## src/rtl/fir_host_bridge_if.sv

```systemverilog
// Bus bundle between the UART byte stream, the FIR filter and fir_host_bridge.
// master = bridge side, slave = UART/filter side.
interface fir_host_bridge_if #(
  parameter int input_width  = 16,
  parameter int output_width = 38,
  parameter int coeff_size   = 64
);
  localparam int AW = (coeff_size > 1) ? $clog2(coeff_size) : 1;

  logic [7:0]                     rx_data;
  logic                           rx_valid;
  logic [7:0]                     tx_data;
  logic                           tx_valid;
  logic                           tx_ready;
  logic [AW-1:0]                  coeff_addr;
  logic signed [input_width-1:0]  coeff;
  logic signed [input_width-1:0]  FIR_Input;
  logic                           Input_Valid;
  logic                           Output_Valid;
  logic signed [output_width-1:0] FIR_Output;

  modport master (
    input  rx_data, rx_valid, tx_ready, coeff_addr, Output_Valid, FIR_Output,
    output tx_data, tx_valid, coeff, FIR_Input, Input_Valid
  );

  modport slave (
    output rx_data, rx_valid, tx_ready, coeff_addr, Output_Valid, FIR_Output,
    input  tx_data, tx_valid, coeff, FIR_Input, Input_Valid
  );
endinterface

```

## src/rtl/fir_host_bridge.sv

```systemverilog
// UART byte protocol bridge to a FIR filter: coefficient loads, sample fire, 5-byte result.
// Define FIR_BRIDGE_ACK_EN to send a 0xA5 byte after a complete coefficient load.
module fir_host_bridge #(
  parameter int input_width  = 16,
  parameter int output_width = 38,
  parameter int coeff_size   = 64
) (
  input  logic clock,
  input  logic reset,
  output logic busy,
  fir_host_bridge_if.master bus
);
  localparam int AW = (coeff_size > 1) ? $clog2(coeff_size) : 1;

  typedef enum logic [3:0] {
    IDLE, COEF_LO, COEF_HI, SAMP_LO, SAMP_HI, FIRE, WAIT, SEND, ACK
  } state_t;

  state_t                 state_q, state_d;
  logic [AW-1:0]          idx_q, idx_d;
  logic [7:0]             lo_q, lo_d;
  logic [input_width-1:0] fin_q, fin_d;
  logic [39:0]            res_q, res_d;
  logic [2:0]             bidx_q, bidx_d;
  logic                   we;
  logic [input_width-1:0] wdata;
  logic [7:0]             tx_data;
  logic                   tx_valid, in_valid;

  // Coefficient storage is deliberately not reset so a reload survives a reset.
  logic [input_width-1:0] mem_q [coeff_size];

  assign wdata = input_width'({bus.rx_data, lo_q});

  always_ff @(posedge clock) begin
    if (reset && we) mem_q[idx_q] <= wdata;
  end

  always_ff @(posedge clock) begin
    if (!reset) begin
      state_q <= IDLE;
      idx_q   <= '0;
      lo_q    <= '0;
      fin_q   <= '0;
      res_q   <= '0;
      bidx_q  <= '0;
    end else begin
      state_q <= state_d;
      idx_q   <= idx_d;
      lo_q    <= lo_d;
      fin_q   <= fin_d;
      res_q   <= res_d;
      bidx_q  <= bidx_d;
    end
  end

  always_comb begin
    state_d  = state_q;
    idx_d    = idx_q;
    lo_d     = lo_q;
    fin_d    = fin_q;
    res_d    = res_q;
    bidx_d   = bidx_q;
    we       = 1'b0;
    tx_valid = 1'b0;
    tx_data  = 8'h00;
    in_valid = 1'b0;
    case (state_q)
      IDLE: if (bus.rx_valid) begin
        if (bus.rx_data == 8'hC0) begin
          state_d = COEF_LO;
          idx_d   = '0;
        end else if (bus.rx_data == 8'hD0) begin
          state_d = SAMP_LO;
        end
      end
      COEF_LO: if (bus.rx_valid) begin
        lo_d    = bus.rx_data;
        state_d = COEF_HI;
      end
      COEF_HI: if (bus.rx_valid) begin
        we = 1'b1;
        if (idx_q == AW'(coeff_size - 1)) begin
          state_d = ACK;
        end else begin
          idx_d   = idx_q + AW'(1);
          state_d = COEF_LO;
        end
      end
      SAMP_LO: if (bus.rx_valid) begin
        lo_d    = bus.rx_data;
        state_d = SAMP_HI;
      end
      SAMP_HI: if (bus.rx_valid) begin
        fin_d   = wdata;
        state_d = FIRE;
      end
      FIRE: begin
        in_valid = 1'b1;
        state_d  = WAIT;
      end
      WAIT: if (bus.Output_Valid) begin
        res_d   = 40'($signed(bus.FIR_Output));
        bidx_d  = '0;
        state_d = SEND;
      end
      SEND: begin
        tx_valid = 1'b1;
        tx_data  = res_q[{bidx_q, 3'b000} +: 8];
        if (bus.tx_ready) begin
          if (bidx_q == 3'd4) state_d = IDLE;
          else                bidx_d  = bidx_q + 3'd1;
        end
      end
      ACK: begin
`ifdef FIR_BRIDGE_ACK_EN
        tx_valid = 1'b1;
        tx_data  = 8'hA5;
        if (bus.tx_ready) state_d = IDLE;
`else
        state_d = IDLE;
`endif
      end
      default: state_d = IDLE;
    endcase
  end

  assign bus.tx_data     = tx_data;
  assign bus.tx_valid    = tx_valid;
  assign bus.Input_Valid = in_valid;
  assign bus.FIR_Input   = fin_q;
  assign bus.coeff       = mem_q[bus.coeff_addr];
  assign busy            = (state_q != IDLE);
endmodule

```

## src/flat_wrapper.sv

```systemverilog
// flat-port wrapper written by rule: the top's interface ports become plain ports
module fir_host_bridge_flat 
#(
  parameter int input_width  = 16,
  parameter int output_width = 38,
  parameter int coeff_size   = 64
)
  (clock, reset, busy, bus_rx_data, bus_rx_valid, bus_tx_ready, bus_coeff_addr, bus_Output_Valid, bus_FIR_Output, bus_tx_data, bus_tx_valid, bus_coeff, bus_FIR_Input, bus_Input_Valid);
  fir_host_bridge_if #(.input_width(input_width), .output_width(output_width), .coeff_size(coeff_size)) bus_i ();
  input  logic clock;
  input  logic reset;
  output logic busy;
  input wire logic [$bits(bus_i.rx_data)-1:0] bus_rx_data;
  input wire logic [$bits(bus_i.rx_valid)-1:0] bus_rx_valid;
  input wire logic [$bits(bus_i.tx_ready)-1:0] bus_tx_ready;
  input wire logic [$bits(bus_i.coeff_addr)-1:0] bus_coeff_addr;
  input wire logic [$bits(bus_i.Output_Valid)-1:0] bus_Output_Valid;
  input wire logic [$bits(bus_i.FIR_Output)-1:0] bus_FIR_Output;
  output wire logic [$bits(bus_i.tx_data)-1:0] bus_tx_data;
  output wire logic [$bits(bus_i.tx_valid)-1:0] bus_tx_valid;
  output wire logic [$bits(bus_i.coeff)-1:0] bus_coeff;
  output wire logic [$bits(bus_i.FIR_Input)-1:0] bus_FIR_Input;
  output wire logic [$bits(bus_i.Input_Valid)-1:0] bus_Input_Valid;
  assign bus_i.rx_data = bus_rx_data;
  assign bus_i.rx_valid = bus_rx_valid;
  assign bus_i.tx_ready = bus_tx_ready;
  assign bus_i.coeff_addr = bus_coeff_addr;
  assign bus_i.Output_Valid = bus_Output_Valid;
  assign bus_i.FIR_Output = bus_FIR_Output;
  assign bus_tx_data = bus_i.tx_data;
  assign bus_tx_valid = bus_i.tx_valid;
  assign bus_coeff = bus_i.coeff;
  assign bus_FIR_Input = bus_i.FIR_Input;
  assign bus_Input_Valid = bus_i.Input_Valid;
  fir_host_bridge #(.input_width(input_width), .output_width(output_width), .coeff_size(coeff_size)) u_core (.clock(clock), .reset(reset), .busy(busy), .bus(bus_i));
endmodule
```

## config.mk

```make
export PLATFORM = ihp-sg13g2
export DESIGN_NAME = fir_host_bridge_flat
export DESIGN_NICKNAME = d
export VERILOG_FILES = /design/src/rtl/fir_host_bridge_if.sv /design/src/rtl/fir_host_bridge.sv /design/src/flat_wrapper.sv
export SDC_FILE = /design/constraint.sdc
export NUM_CORES = 1
export LEC_CHECK = 0
export ABC_AREA = 1
export CORE_MARGIN = 18
export CORE_UTILIZATION = 40
export CTS_CLUSTER_DIAMETER = 80
export CTS_CLUSTER_SIZE = 7
export DETAILED_ROUTE_END_ITERATION = 10
export DONT_BUFFER_PORTS = 1
export PLACE_DENSITY = 0.66
export SYNTH_ARGS = -nofsm -noshare
export SYNTH_HDL_FRONTEND = slang
export SYNTH_SLANG_ARGS = --single-unit
```

## constraint.sdc

```tcl
create_clock -name clock -period 1.5 [get_ports clock]
set_input_delay 0.3 -clock clock [delete_from_list [all_inputs] [get_ports clock]]
set_output_delay 0.3 -clock clock [all_outputs]
set_load 0.03 [all_outputs]
```

==> impl_metrics.py, run 1 <==
metrics = {
    "worst_setup_path": {
        "endpoint_kind": "primary output",
        "reg2reg_to": "u_core.mem_q[3][1]$_DFFE_PP_",
        "crit_chain": "inv_16 -> buf_1 -> buf_4 -> buf_8 -> buf_1 -> a21oi_1 -> nand2_1 -> nand3_1 -> nand3_1 -> nand3_1 -> buf_4 -> nand3_1 -> nand2_2 -> buf_8",
        "required_ns": 1.20,
        "rrSetupSlack_ns": -0.15,
        "crit_cells": 14,
        "cpMostUsedCell": "nand3_1",
        "ff2ff_path_depth": 12,
        "crit_path_start_kind": "input pin",
        "startpoint": "bus_coeff_addr[0]",
        "worstSetupEndpoint": "bus_coeff[11]",
        "rr_startpoint": "u_core.state_q[3]$_SDFFE_PN0P_",
        "critPathSlowestCell": "nand3_1",
        "crit_arrival_ns": 1.93,
        "path_buf_inv": 7,
        "worst-path-max-fanout": 218,
        "crit_family": "simple AND/OR/NAND/NOR gates",
        "cpPeakStageDelay_ns": 0.26,
        "critical_path_class": "in -> out",
    },
    "sta": {
        "hold_viol_final": 0,
        "fin_ws_ns": -0.7275,
        "finClkSkew_ns": 0.01559,
        "drv_fanout": 1,
        "final_max_slew_viol_count": 0,
        "min_period_over_period": 1.485,
        "worst_slew_pin_slew_ns": 0.7691,
        "period_needed_ns": 2.228,
        "max_freq_mhz": 448.9,
        "whs_ns": 0.1479,
        "slew_headroom": 0.6933,
        "grt_setup_unrepaired": "true",
        "setup_tns_ns": -55.03,
        "finalSetupViolCount": 824,
    },
    "clocking": {
        "insertion_delay_ns": 0.43,
        "cts_root_buf": "buf_16",
        "cts.clk_slew.worst_paths_ns": 0.02,
        "cts_tree": "built",
        "cts.sinks": 1099,
        "clock_path_buffers": 4,
        "numCtsBuffers": 209,
        "htree_levels": 5,
    },
    "power_and_ir_drop": {
        "p_seq_frac": 0.540,
        "p_comb_frac": 0.052,
        "p_leak_nw": 9097,
        "ir_worst_vdd_mv": 35.35,
        "p_sw_frac": 0.1656,
        "p_int_mw": 62.03,
        "cellPowerDensity_nw_per_um2": 541.9,
        "switchingPower_mw": 12.31,
        "p_clk_frac": 0.408,
    },
    "synthesis": {
        "ys_seq_area_frac": 0.5028,
        "synth_compound_area_frac": 0.1213,
        "synth_xor_xnor_area_share": 0.0002711,
        "synthMuxAreaShare": 0,
        "yosys.area.top_type": "dfrbpq_1",
        "syn-cell-area_um2": 107100,
        "ys_ff_latch": 1099,
        "ys_types": 29,
        "avgSynthCellArea_um2": 16.33,
        "synth_top_area_frac": 0.5028,
        "synth_area_leaders": "dfrbpq_1, o21ai_1, nand2_1",
        "synth_comb_area_leader": "simple AND/OR/NAND/NOR gates",
        "netlist_instances": 6559,
        "yosysWarnings": 1,
        "synth-simple-area-share": 0.2435,
        "synthFlopType": "dfrbpq_1",
    },
    "drt": {
        "routed-wl-metal3_mm": 113.3,
        "wirelength_mm": 247.6,
        "wl_metal2_mm": 126.0,
        "metal4_length_mm": 8.166,
        "first_iter_violations": 2743,
        "vias": 49170,
        "drtAntennaViolNets": 0,
        "viasPerCell": 5.709,
        "drc": 0,
        "drtPass1Iterations": 4,
        "wire_per_inst_um": 28.74,
    },
    "global_route": {
        "overflow": 0,
        "antenna_found_initial": 1,
        "grt_pass1_wl_mm": 363.2,
        "grt_use_total": 0.1010,
        "grt_pass1_vias": 48890,
        "grt_start_max_net_pins": 626,
    },
    "place": {
        "place_congestion": 0.4916,
        "dpl.hpwl_mm": 173.1,
        "numPortBuffers": 0,
    },
    "die": {
        "tap_cells": 0,
        "dieArea_um2": 306300,
        "io_pins": 100,
        "initial_core_util": 0.4029,
        "fp.coreArea_um2": 265800,
        "die_w_um": 553.4,
        "die_h_um": 553.4,
        "rows": 136,
    },
    "final_layout": {
        "fin_nets": 8662,
        "multi_input_area_um2": 39740,
        "fin_util": 0.5163,
        "nFillCells": 14500,
        "final_common_cell": "o21ai_1",
        "seq_area_um2": 53850,
        "num_antenna_cells": 0,
        "drive_gt1_frac": 0.2027,
        "syn_to_final_growth_pct": 28.12,
        "layout_common_cells": "o21ai_1, nand2_1, tiehi",
    },
    "hold_path": {
        "hold_path_class": "in -> reg",
        "min_from": "bus_rx_data[5]",
    },
    "outcome": {
        "status": "complete, but fails checks",
        "violations": "fanout limit, setup timing",
    },
    "flow_run": {
        "cap_violations": 0,
    },
}
-- cells by family (layout without fill, tap and decap cells) --
group	Yosys count	in the layout
AO/OA/AOI/OAI	1429	1429
XOR/XNOR	2	2
buffers and inverters	995	1951
flip-flops	1099	1099
other	1	1099
AND/OR/NAND/NOR	3033	3033
-- per-stage QoR --
stage	std cells	cell area [um^2]	total power [mW]	setup WS, ns
after global routing	8613	137200	76.05	-1.812
after detailed placement	8205	118100	43.93	-1.439
after global placement	8202	118000	43.90	-1.443
final	8613	137200	74.35	-0.7275
after CTS	8555	132400	74.27	-1.181
after floorplan	7657	115200	42.56	0.0002488
-- cell type report --
type | instances | area share
Clock buffer | 213 | 0.06994
Clock inverter | 6 | 0.0002513
Inverter | 335 | 0.01397
Multi-Input combinational cell | 4464 | 0.2896
Sequential cell | 1099 | 0.3925
Tie cell | 1099 | 0.05814
Timing Repair Buffer | 1397 | 0.1756
-- synth_stat cells (2+ instances only) --
cell type	number
a21oi_1	237
a22oi_1	17
and2_1	3
and2_2	7
buf_1	173
buf_16	114
buf_2	149
buf_4	83
buf_8	141
dfrbpq_1	1099
inv_1	333
inv_2	2
nand2_1	1312
nand2_2	516
nand2b_1	322
nand3_1	660
nand3b_1	52
nor2_1	124
nor2_2	6
nor2b_1	8
nor3_1	16
nor4_1	3
o21ai_1	1175
xnor2_1	2
-- worst reg2reg max path, delay by kind of cell (launching register included) --
| family | cells | stage delay [ns] |
|---|---|---|
| AOI/OAI and AO/OA | 1 | 0.12 |
| DFF | 1 | 0.19 |
| buffers and inverters | 5 | 0.45 |
| and+or+nand+nor | 6 | 0.76 |
-- power by group through the flow --
stage               logic (mW)  clock network, mW  registers [mW]
global placement          3.47                  0            40.4
floorplan                 2.15                  0            40.4
global route              4.30               31.6            40.1
detailed placement        3.49                  0            40.4
finish                    3.85               30.4            40.1
CTS                       3.70               30.4            40.1
-- layer usage --
metal   vias to the layer above  share of wire  track usage
Metal1                    25240              -            -
Metal2                    22820           0.51       0.2372
Metal3                     1104           0.46       0.1712
Metal4                       10          0.033     0.001128
Metal5                        -        0.00033            0
-- timing repair --
item                                    CTS  global route
gates resized for setup                 336           422
pin swaps                                74           107
endpoints found under the setup margin  418          1049
setup buffers                            88            59
cloned                                    0             0
hold buffers                             48             0
endpoints found under the hold margin    68             0
-- how the worst min path moves through the flow --
stage                                           endpoint  slack, ns  cells past startpoint
floorplan                 u_core.mem_q[56][11]$_DFFE_PP_       0.26                      2
global placement          u_core.mem_q[33][15]$_DFFE_PP_       0.27                      2
detailed placement         u_core.mem_q[54][5]$_DFFE_PP_       0.28                      2
CTS                 u_core.bus.FIR_Input[0]$_SDFFE_PN0P_       0.04                      3
global route        u_core.bus.FIR_Input[5]$_SDFFE_PN0P_       0.05                      3
finish                     u_core.mem_q[7][13]$_DFFE_PP_       0.15                      3
-- sequential cells by signal (all words and copies together) (netlist names) --
register / flops
u_core.res_q: 38
u_core.lo_q: 8
u_core.state_q: 4
u_core.bus.FIR_Input: 16
u_core.mem_q: 1024
u_core.bidx_q: 3
u_core.idx_q: 6
Note: power is estimated with default switching activity, not from simulation.
==> run 2, diff against run 1 <==
- PLACE_DENSITY: 0.66 -> 0.64
- SETUP_SLACK_MARGIN: default -> 0.5
- clock period: 1.5 -> 2.31 ns (I/O delays scaled with it)
==> impl_metrics.py, run 2 (synthesized netlist as in run 1, its figures left out) <==
metrics = {
    "sta": {
        "setup_tns_ns": -3.194,
        "period_needed_ns": 2.607,
        "slew_headroom": 0.7606,
        "finClkSkew_ns": 0.02195,
        "fin_ws_ns": -0.2970,
        "hold_viol_final": 0,
        "grt_setup_unrepaired": "true",
        "drv_fanout": 6,
        "final_max_slew_viol_count": 0,
        "min_period_over_period": 1.129,
        "finalSetupViolCount": 16,
        "max_freq_mhz": 383.6,
        "worst_slew_pin_slew_ns": 0.6003,
        "whs_ns": 0.1393,
    },
    "final_layout": {
        "num_antenna_cells": 0,
        "finalNonFillerCells": 8233,
        "fin_util": 0.4644,
        "regMostFlops": "u_core.mem_q",
        "final_common_cell": "nand2_1",
        "stdcell_area_um2": 123400,
        "drive_gt1_frac": 0.1466,
        "largest_reg_flops": 1024,
        "syn_to_final_growth_pct": 15.26,
        "layout_common_cells": "nand2_1, o21ai_1, tiehi",
        "fin_nets": 8284,
        "nFillCells": 15680,
    },
    "die": {
        "fp.coreArea_um2": 265800,
        "initial_core_util": 0.4029,
        "tap_cells": 0,
        "dieArea_um2": 306300,
        "die_w_um": 553.4,
        "rows": 136,
        "die_h_um": 553.4,
        "io_pins": 100,
    },
    "clocking": {
        "insertion_delay_ns": 0.44,
        "htree_levels": 5,
        "cts_root_buf": "buf_16",
        "numCtsBuffers": 208,
        "cts_tree": "built",
        "clock_path_buffers": 4,
        "cts.clk_slew.worst_paths_ns": 0.02,
        "cts.sinks": 1099,
    },
    "drt": {
        "first_iter_violations": 2785,
        "drtAntennaViolNets": 0,
        "vias": 47510,
        "routed-wl-metal3_mm": 107.2,
        "metal4_length_mm": 8.811,
        "drtPass1Iterations": 5,
        "drc": 0,
        "viasPerCell": 5.771,
        "wire_per_inst_um": 28.64,
        "wl_metal2_mm": 119.7,
        "top_layer": "Metal5",
        "wirelength_mm": 235.8,
    },
    "worst_setup_path": {
        "required_ns": 1.85,
        "crit_arrival_ns": 2.15,
        "worst-path-max-fanout": 302,
        "critical_path_class": "in -> out",
        "cpMostUsedCell": "nand3_1",
        "cpPeakStageDelay_ns": 0.31,
        "critPathSlowestCell": "buf_8",
        "crit_chain": "buf_8 -> nand2b_1 -> nand3_1 -> nand3_1 -> nand3_1 -> buf_4 -> nand3_1 -> nand3_1 -> nand2_2 -> buf_8",
        "crit_path_start_kind": "input pin",
        "endpoint_kind": "primary output",
    },
    "flow_run": {
        "cap_violations": 0,
    },
    "power_and_ir_drop": {
        "p_leak_nw": 9574,
        "cellPowerDensity_nw_per_um2": 388.0,
        "ir_worst_vdd_mv": 39.00,
    },
    "outcome": {
        "status": "complete, but fails checks",
        "violations": "fanout limit, setup timing",
    },
    "global_route": {
        "antenna_found_initial": 1,
        "grt_start_max_net_pins": 626,
        "grt_pass1_vias": 46590,
        "overflow": 0,
        "grt_use_total": 0.09568,
        "grt_pass1_wl_mm": 344.7,
    },
    "place": {
        "dp_cells": 7840,
        "numPortBuffers": 0,
        "dpl.hpwl_mm": 162.7,
        "placed_area_um2": 110900,
        "place_congestion": 0.4842,
    },
    "hold_path": {
        "hold_path_class": "in -> reg",
    },
}
-- run 2: final timing paths --
path	startpoint	endpoint	slack, ns	cells past startpoint
setup / recovery	bus_coeff_addr[2]	bus_coeff[2]	-0.30	10
hold / removal	reset	u_core.bus.FIR_Input[12]$_SDFFE_PN0P_	0.14	2
setup reg to reg	u_core.state_q[0]$_SDFFE_PN0P_	u_core.mem_q[19][15]$_DFFE_PP_	0.57	11
hold reg to reg	u_core.mem_q[46][1]$_DFFE_PP_	u_core.mem_q[46][1]$_DFFE_PP_	0.28	2
-- run 2: timing repair --
| action | CTS | global route |
|---|---|---|
| pin swaps | 26 | 68 |
| gates cloned | 0 | 5 |
| hold endpoints to repair | 24 | 0 |
| gates resized for setup | 73 | 90 |
| hold buffers | 24 | 0 |
| setup endpoints to repair | 77 | 356 |
| setup buffers | 46 | 101 |
-- run 2: stage by stage --
| step | setup WS (ns) | power, mW |
|---|---|---|
| 2_1_floorplan | 0.4813 | 27.65 |
| 3_3_place_gp | -1.388 | 28.36 |
| 3_5_place_dp | -1.482 | 28.37 |
| 4_1_cts | -0.8554 | 47.85 |
| 5_1_grt | -1.092 | 48.96 |
| 6_report | -0.2970 | 47.89 |
-- run 2: area by class of cell --
class / instances / area (um^2) / share of cell area
clock buffers: 210 / 9504 / 0.07700
clock inverters: 6 / 41.73 / 0.0003381
inverters: 335 / 1894 / 0.01535
multi-input cells: 4464 / 39400 / 0.3192
flip-flops and latches: 1099 / 53850 / 0.4363
tie cells: 1099 / 7976 / 0.06462
repair buffers: 1020 / 10760 / 0.08714
-- run 2: power by group --
| group | internal (mW) | switching (mW) |
|---|---|---|
| Combinational | 0.778 | 1.50 |
| Sequential | 26.0 | 0.0654 |
| Clock | 13.2 | 6.34 |
-- run 2: metal layers --
layer | global-route usage | up-vias
Metal2 | 0.2242 | 21990
Metal5 | 0 | -
Metal3 | 0.1616 | 1102
Metal4 | 0.002283 | 7
Metal1 | - | 24420
-- run 2: critical path: cells and delay by family --
kind / cells / cell delay (ns)
buf+inv: 3 / 0.56
simple gates: 7 / 0.93
==> run 3, diff against run 2 <==
- ABC_AREA: 1 -> 0
==> impl_metrics.py, run 3 <==
metrics = {
    "clocking": {
        "clock_path_buffers": 4,
        "cts_root_buf": "buf_16",
        "cts.clk_slew.worst_paths_ns": 0.02,
        "insertion_delay_ns": 0.43,
        "cts.sinks": 1099,
        "hold_buffers": 0,
        "htree_levels": 5,
        "numCtsBuffers": 208,
        "cts_tree": "built",
    },
    "synthesis": {
        "yosysWarnings": 1,
        "synth_area_leaders": "dfrbpq_1, mux2_1, mux4_1",
        "yosys.area.top_type": "dfrbpq_1",
        "synth_top_area_frac": 0.5704,
        "avgSynthCellArea_um2": 26.64,
        "synthFlopType": "dfrbpq_1",
        "ys_types": 38,
        "syn-cell-area_um2": 94390,
        "ys_ff_latch": 1099,
        "synth_most_common_cell": "dfrbpq_1",
        "netlist_instances": 3543,
        "ys_top_cells_by_count": "dfrbpq_1, mux2_1, mux4_1",
        "ys_seq_area_frac": 0.5704,
    },
    "die": {
        "die_h_um": 521.8,
        "tap_cells": 0,
        "rows": 128,
        "fp.coreArea_um2": 234800,
        "io_pins": 100,
        "die_w_um": 521.8,
        "dieArea_um2": 272300,
        "initial_core_util": 0.4020,
    },
    "final_layout": {
        "stdcell_area_um2": 112800,
        "num_antenna_cells": 0,
        "finalNonFillerCells": 4951,
        "fin_nets": 5003,
        "largest_reg_flops": 1024,
        "nFillCells": 12470,
        "fin_util": 0.4804,
        "drive_gt1_frac": 0.1155,
        "syn_to_final_growth_pct": 19.49,
        "final_common_cell": "tiehi",
        "layout_common_cells": "tiehi, dfrbpq_1, mux2_1",
        "regMostFlops": "u_core.mem_q",
    },
    "global_route": {
        "grt_start_max_net_pins": 243,
        "overflow": 0,
        "grt_pass1_vias": 33380,
        "antenna_found_initial": 1,
        "grt_use_total": 0.09160,
        "grt_pass1_wl_mm": 281.3,
    },
    "power_and_ir_drop": {
        "finalPower_mw": 47.32,
        "p_leak_nw": 8454,
        "cellPowerDensity_nw_per_um2": 419.5,
        "ir_worst_vdd_mv": 14.66,
    },
    "drt": {
        "drtAntennaViolNets": 0,
        "drtPass1Iterations": 5,
        "wirelength_mm": 196.6,
        "vias": 30490,
        "first_iter_violations": 1308,
        "drc": 0,
        "wire_per_inst_um": 39.70,
        "viasPerCell": 6.158,
    },
    "worst_setup_path": {
        "required_ns": 1.85,
        "crit_path_start_kind": "input pin",
        "rrSetupSlack_ns": 0.57,
        "endpoint_kind": "primary output",
        "crit_arrival_ns": 2.04,
        "critical_path_class": "in -> out",
        "worst-path-max-fanout": 175,
    },
    "sta": {
        "whs_ns": 0.1353,
        "worst_slew_pin_slew_ns": 0.6632,
        "slew_headroom": 0.7355,
        "hold_viol_final": 0,
        "grt_setup_unrepaired": "true",
        "period_needed_ns": 2.501,
        "setup_tns_ns": -0.7511,
        "min_period_over_period": 1.083,
        "finalSetupViolCount": 8,
        "final_max_slew_viol_count": 0,
        "finClkSkew_ns": 0.01497,
        "fin_ws_ns": -0.1911,
        "max_freq_mhz": 399.8,
        "drv_fanout": 1,
    },
    "place": {
        "place_congestion": 0.4916,
        "dp_cells": 4680,
        "dp_slack_ns": -0.9311,
        "numPortBuffers": 0,
        "placed_area_um2": 102000,
        "dpl.hpwl_mm": 133.9,
    },
    "outcome": {
        "status": "complete, but fails checks",
        "violations": "fanout limit, setup timing",
    },
    "hold_path": {
        "hold_path_class": "in -> reg",
    },
    "flow_run": {
        "cap_violations": 0,
    },
}
run 3: area by class of cell:
class / instances / area [um^2] / area share
clock buffer: 212 / 9551 / 0.08468
clock inverter: 3 / 19.96 / 0.0001769
inverter: 23 / 134.3 / 0.001190
multi-input combinational: 2005 / 35870 / 0.3180
sequential: 1099 / 53840 / 0.4774
tie: 1099 / 7976 / 0.07072
timing repair buffer: 510 / 5394 / 0.04782
run 3: routing by layer:
layer | wire, um | share of wire | global-route usage | vias to the layer above
Metal1 | - | - | - | 15730
Metal5 | 104 | 0.00053 | 0 | -
Metal2 | 97620 | 0.50 | 0.2032 | 14400
Metal4 | 2599 | 0.013 | 0.0006062 | 17
Metal3 | 96230 | 0.49 | 0.1655 | 341
run 3: what timing repair did:
item,4_1_cts,5_1_grt
setup endpoints to repair,893,639
pin swaps,26,22
gates resized for setup,64,56
setup buffers,38,18
run 3: kinds of logic (layout without fill, tap and decap cells):
group | Yosys count | in the layout | synth area share
compound gates | 242 | 242 | 0.02459
xor+xnor | 1 | 1 | 0.0001538
buf+inv | 438 | 748 | 0.05257
flops | 1099 | 1099 | 0.5704
mux | 1311 | 1311 | 0.3112
other cells | 1 | 1099 | 0.00007689
simple gates | 451 | 451 | 0.04102
run 3: critical path: stages:
cell and delay, ns:
inv_1 0.10, buf_2 0.13, buf_2 0.13, mux2_1 0.17, a22oi_1 0.12, nand3_1 0.19, a22oi_1 0.12, o21ai_1 0.21
buf_4 0.15, buf_8 0.08
run 3: path summary, 6_finish.rpt:
| check | startpoint | endpoint | cells past startpoint |
|---|---|---|---|
| worst min-delay path | reset | u_core.lo_q[5]$_SDFFE_PN0P_ | 1 |
| worst min register to register | u_core.mem_q[20][12]$_DFFE_PP_ | u_core.mem_q[20][12]$_DFFE_PP_ | 2 |
| worst max-delay path | bus_coeff_addr[0] | bus_coeff[1] | 10 |
| worst max register to register | u_core.idx_q[0]$_SDFFE_PN0P_ | u_core.mem_q[9][0]$_DFFE_PP_ | 6 |
run 3: where the power goes:
group	total (mW)	switching, mW	internal (mW)
clock	19.5	6.26	13.3
combinational	1.68	0.817	0.860
sequential	26.1	0.105	26.0
total	47.3	7.18	40.1
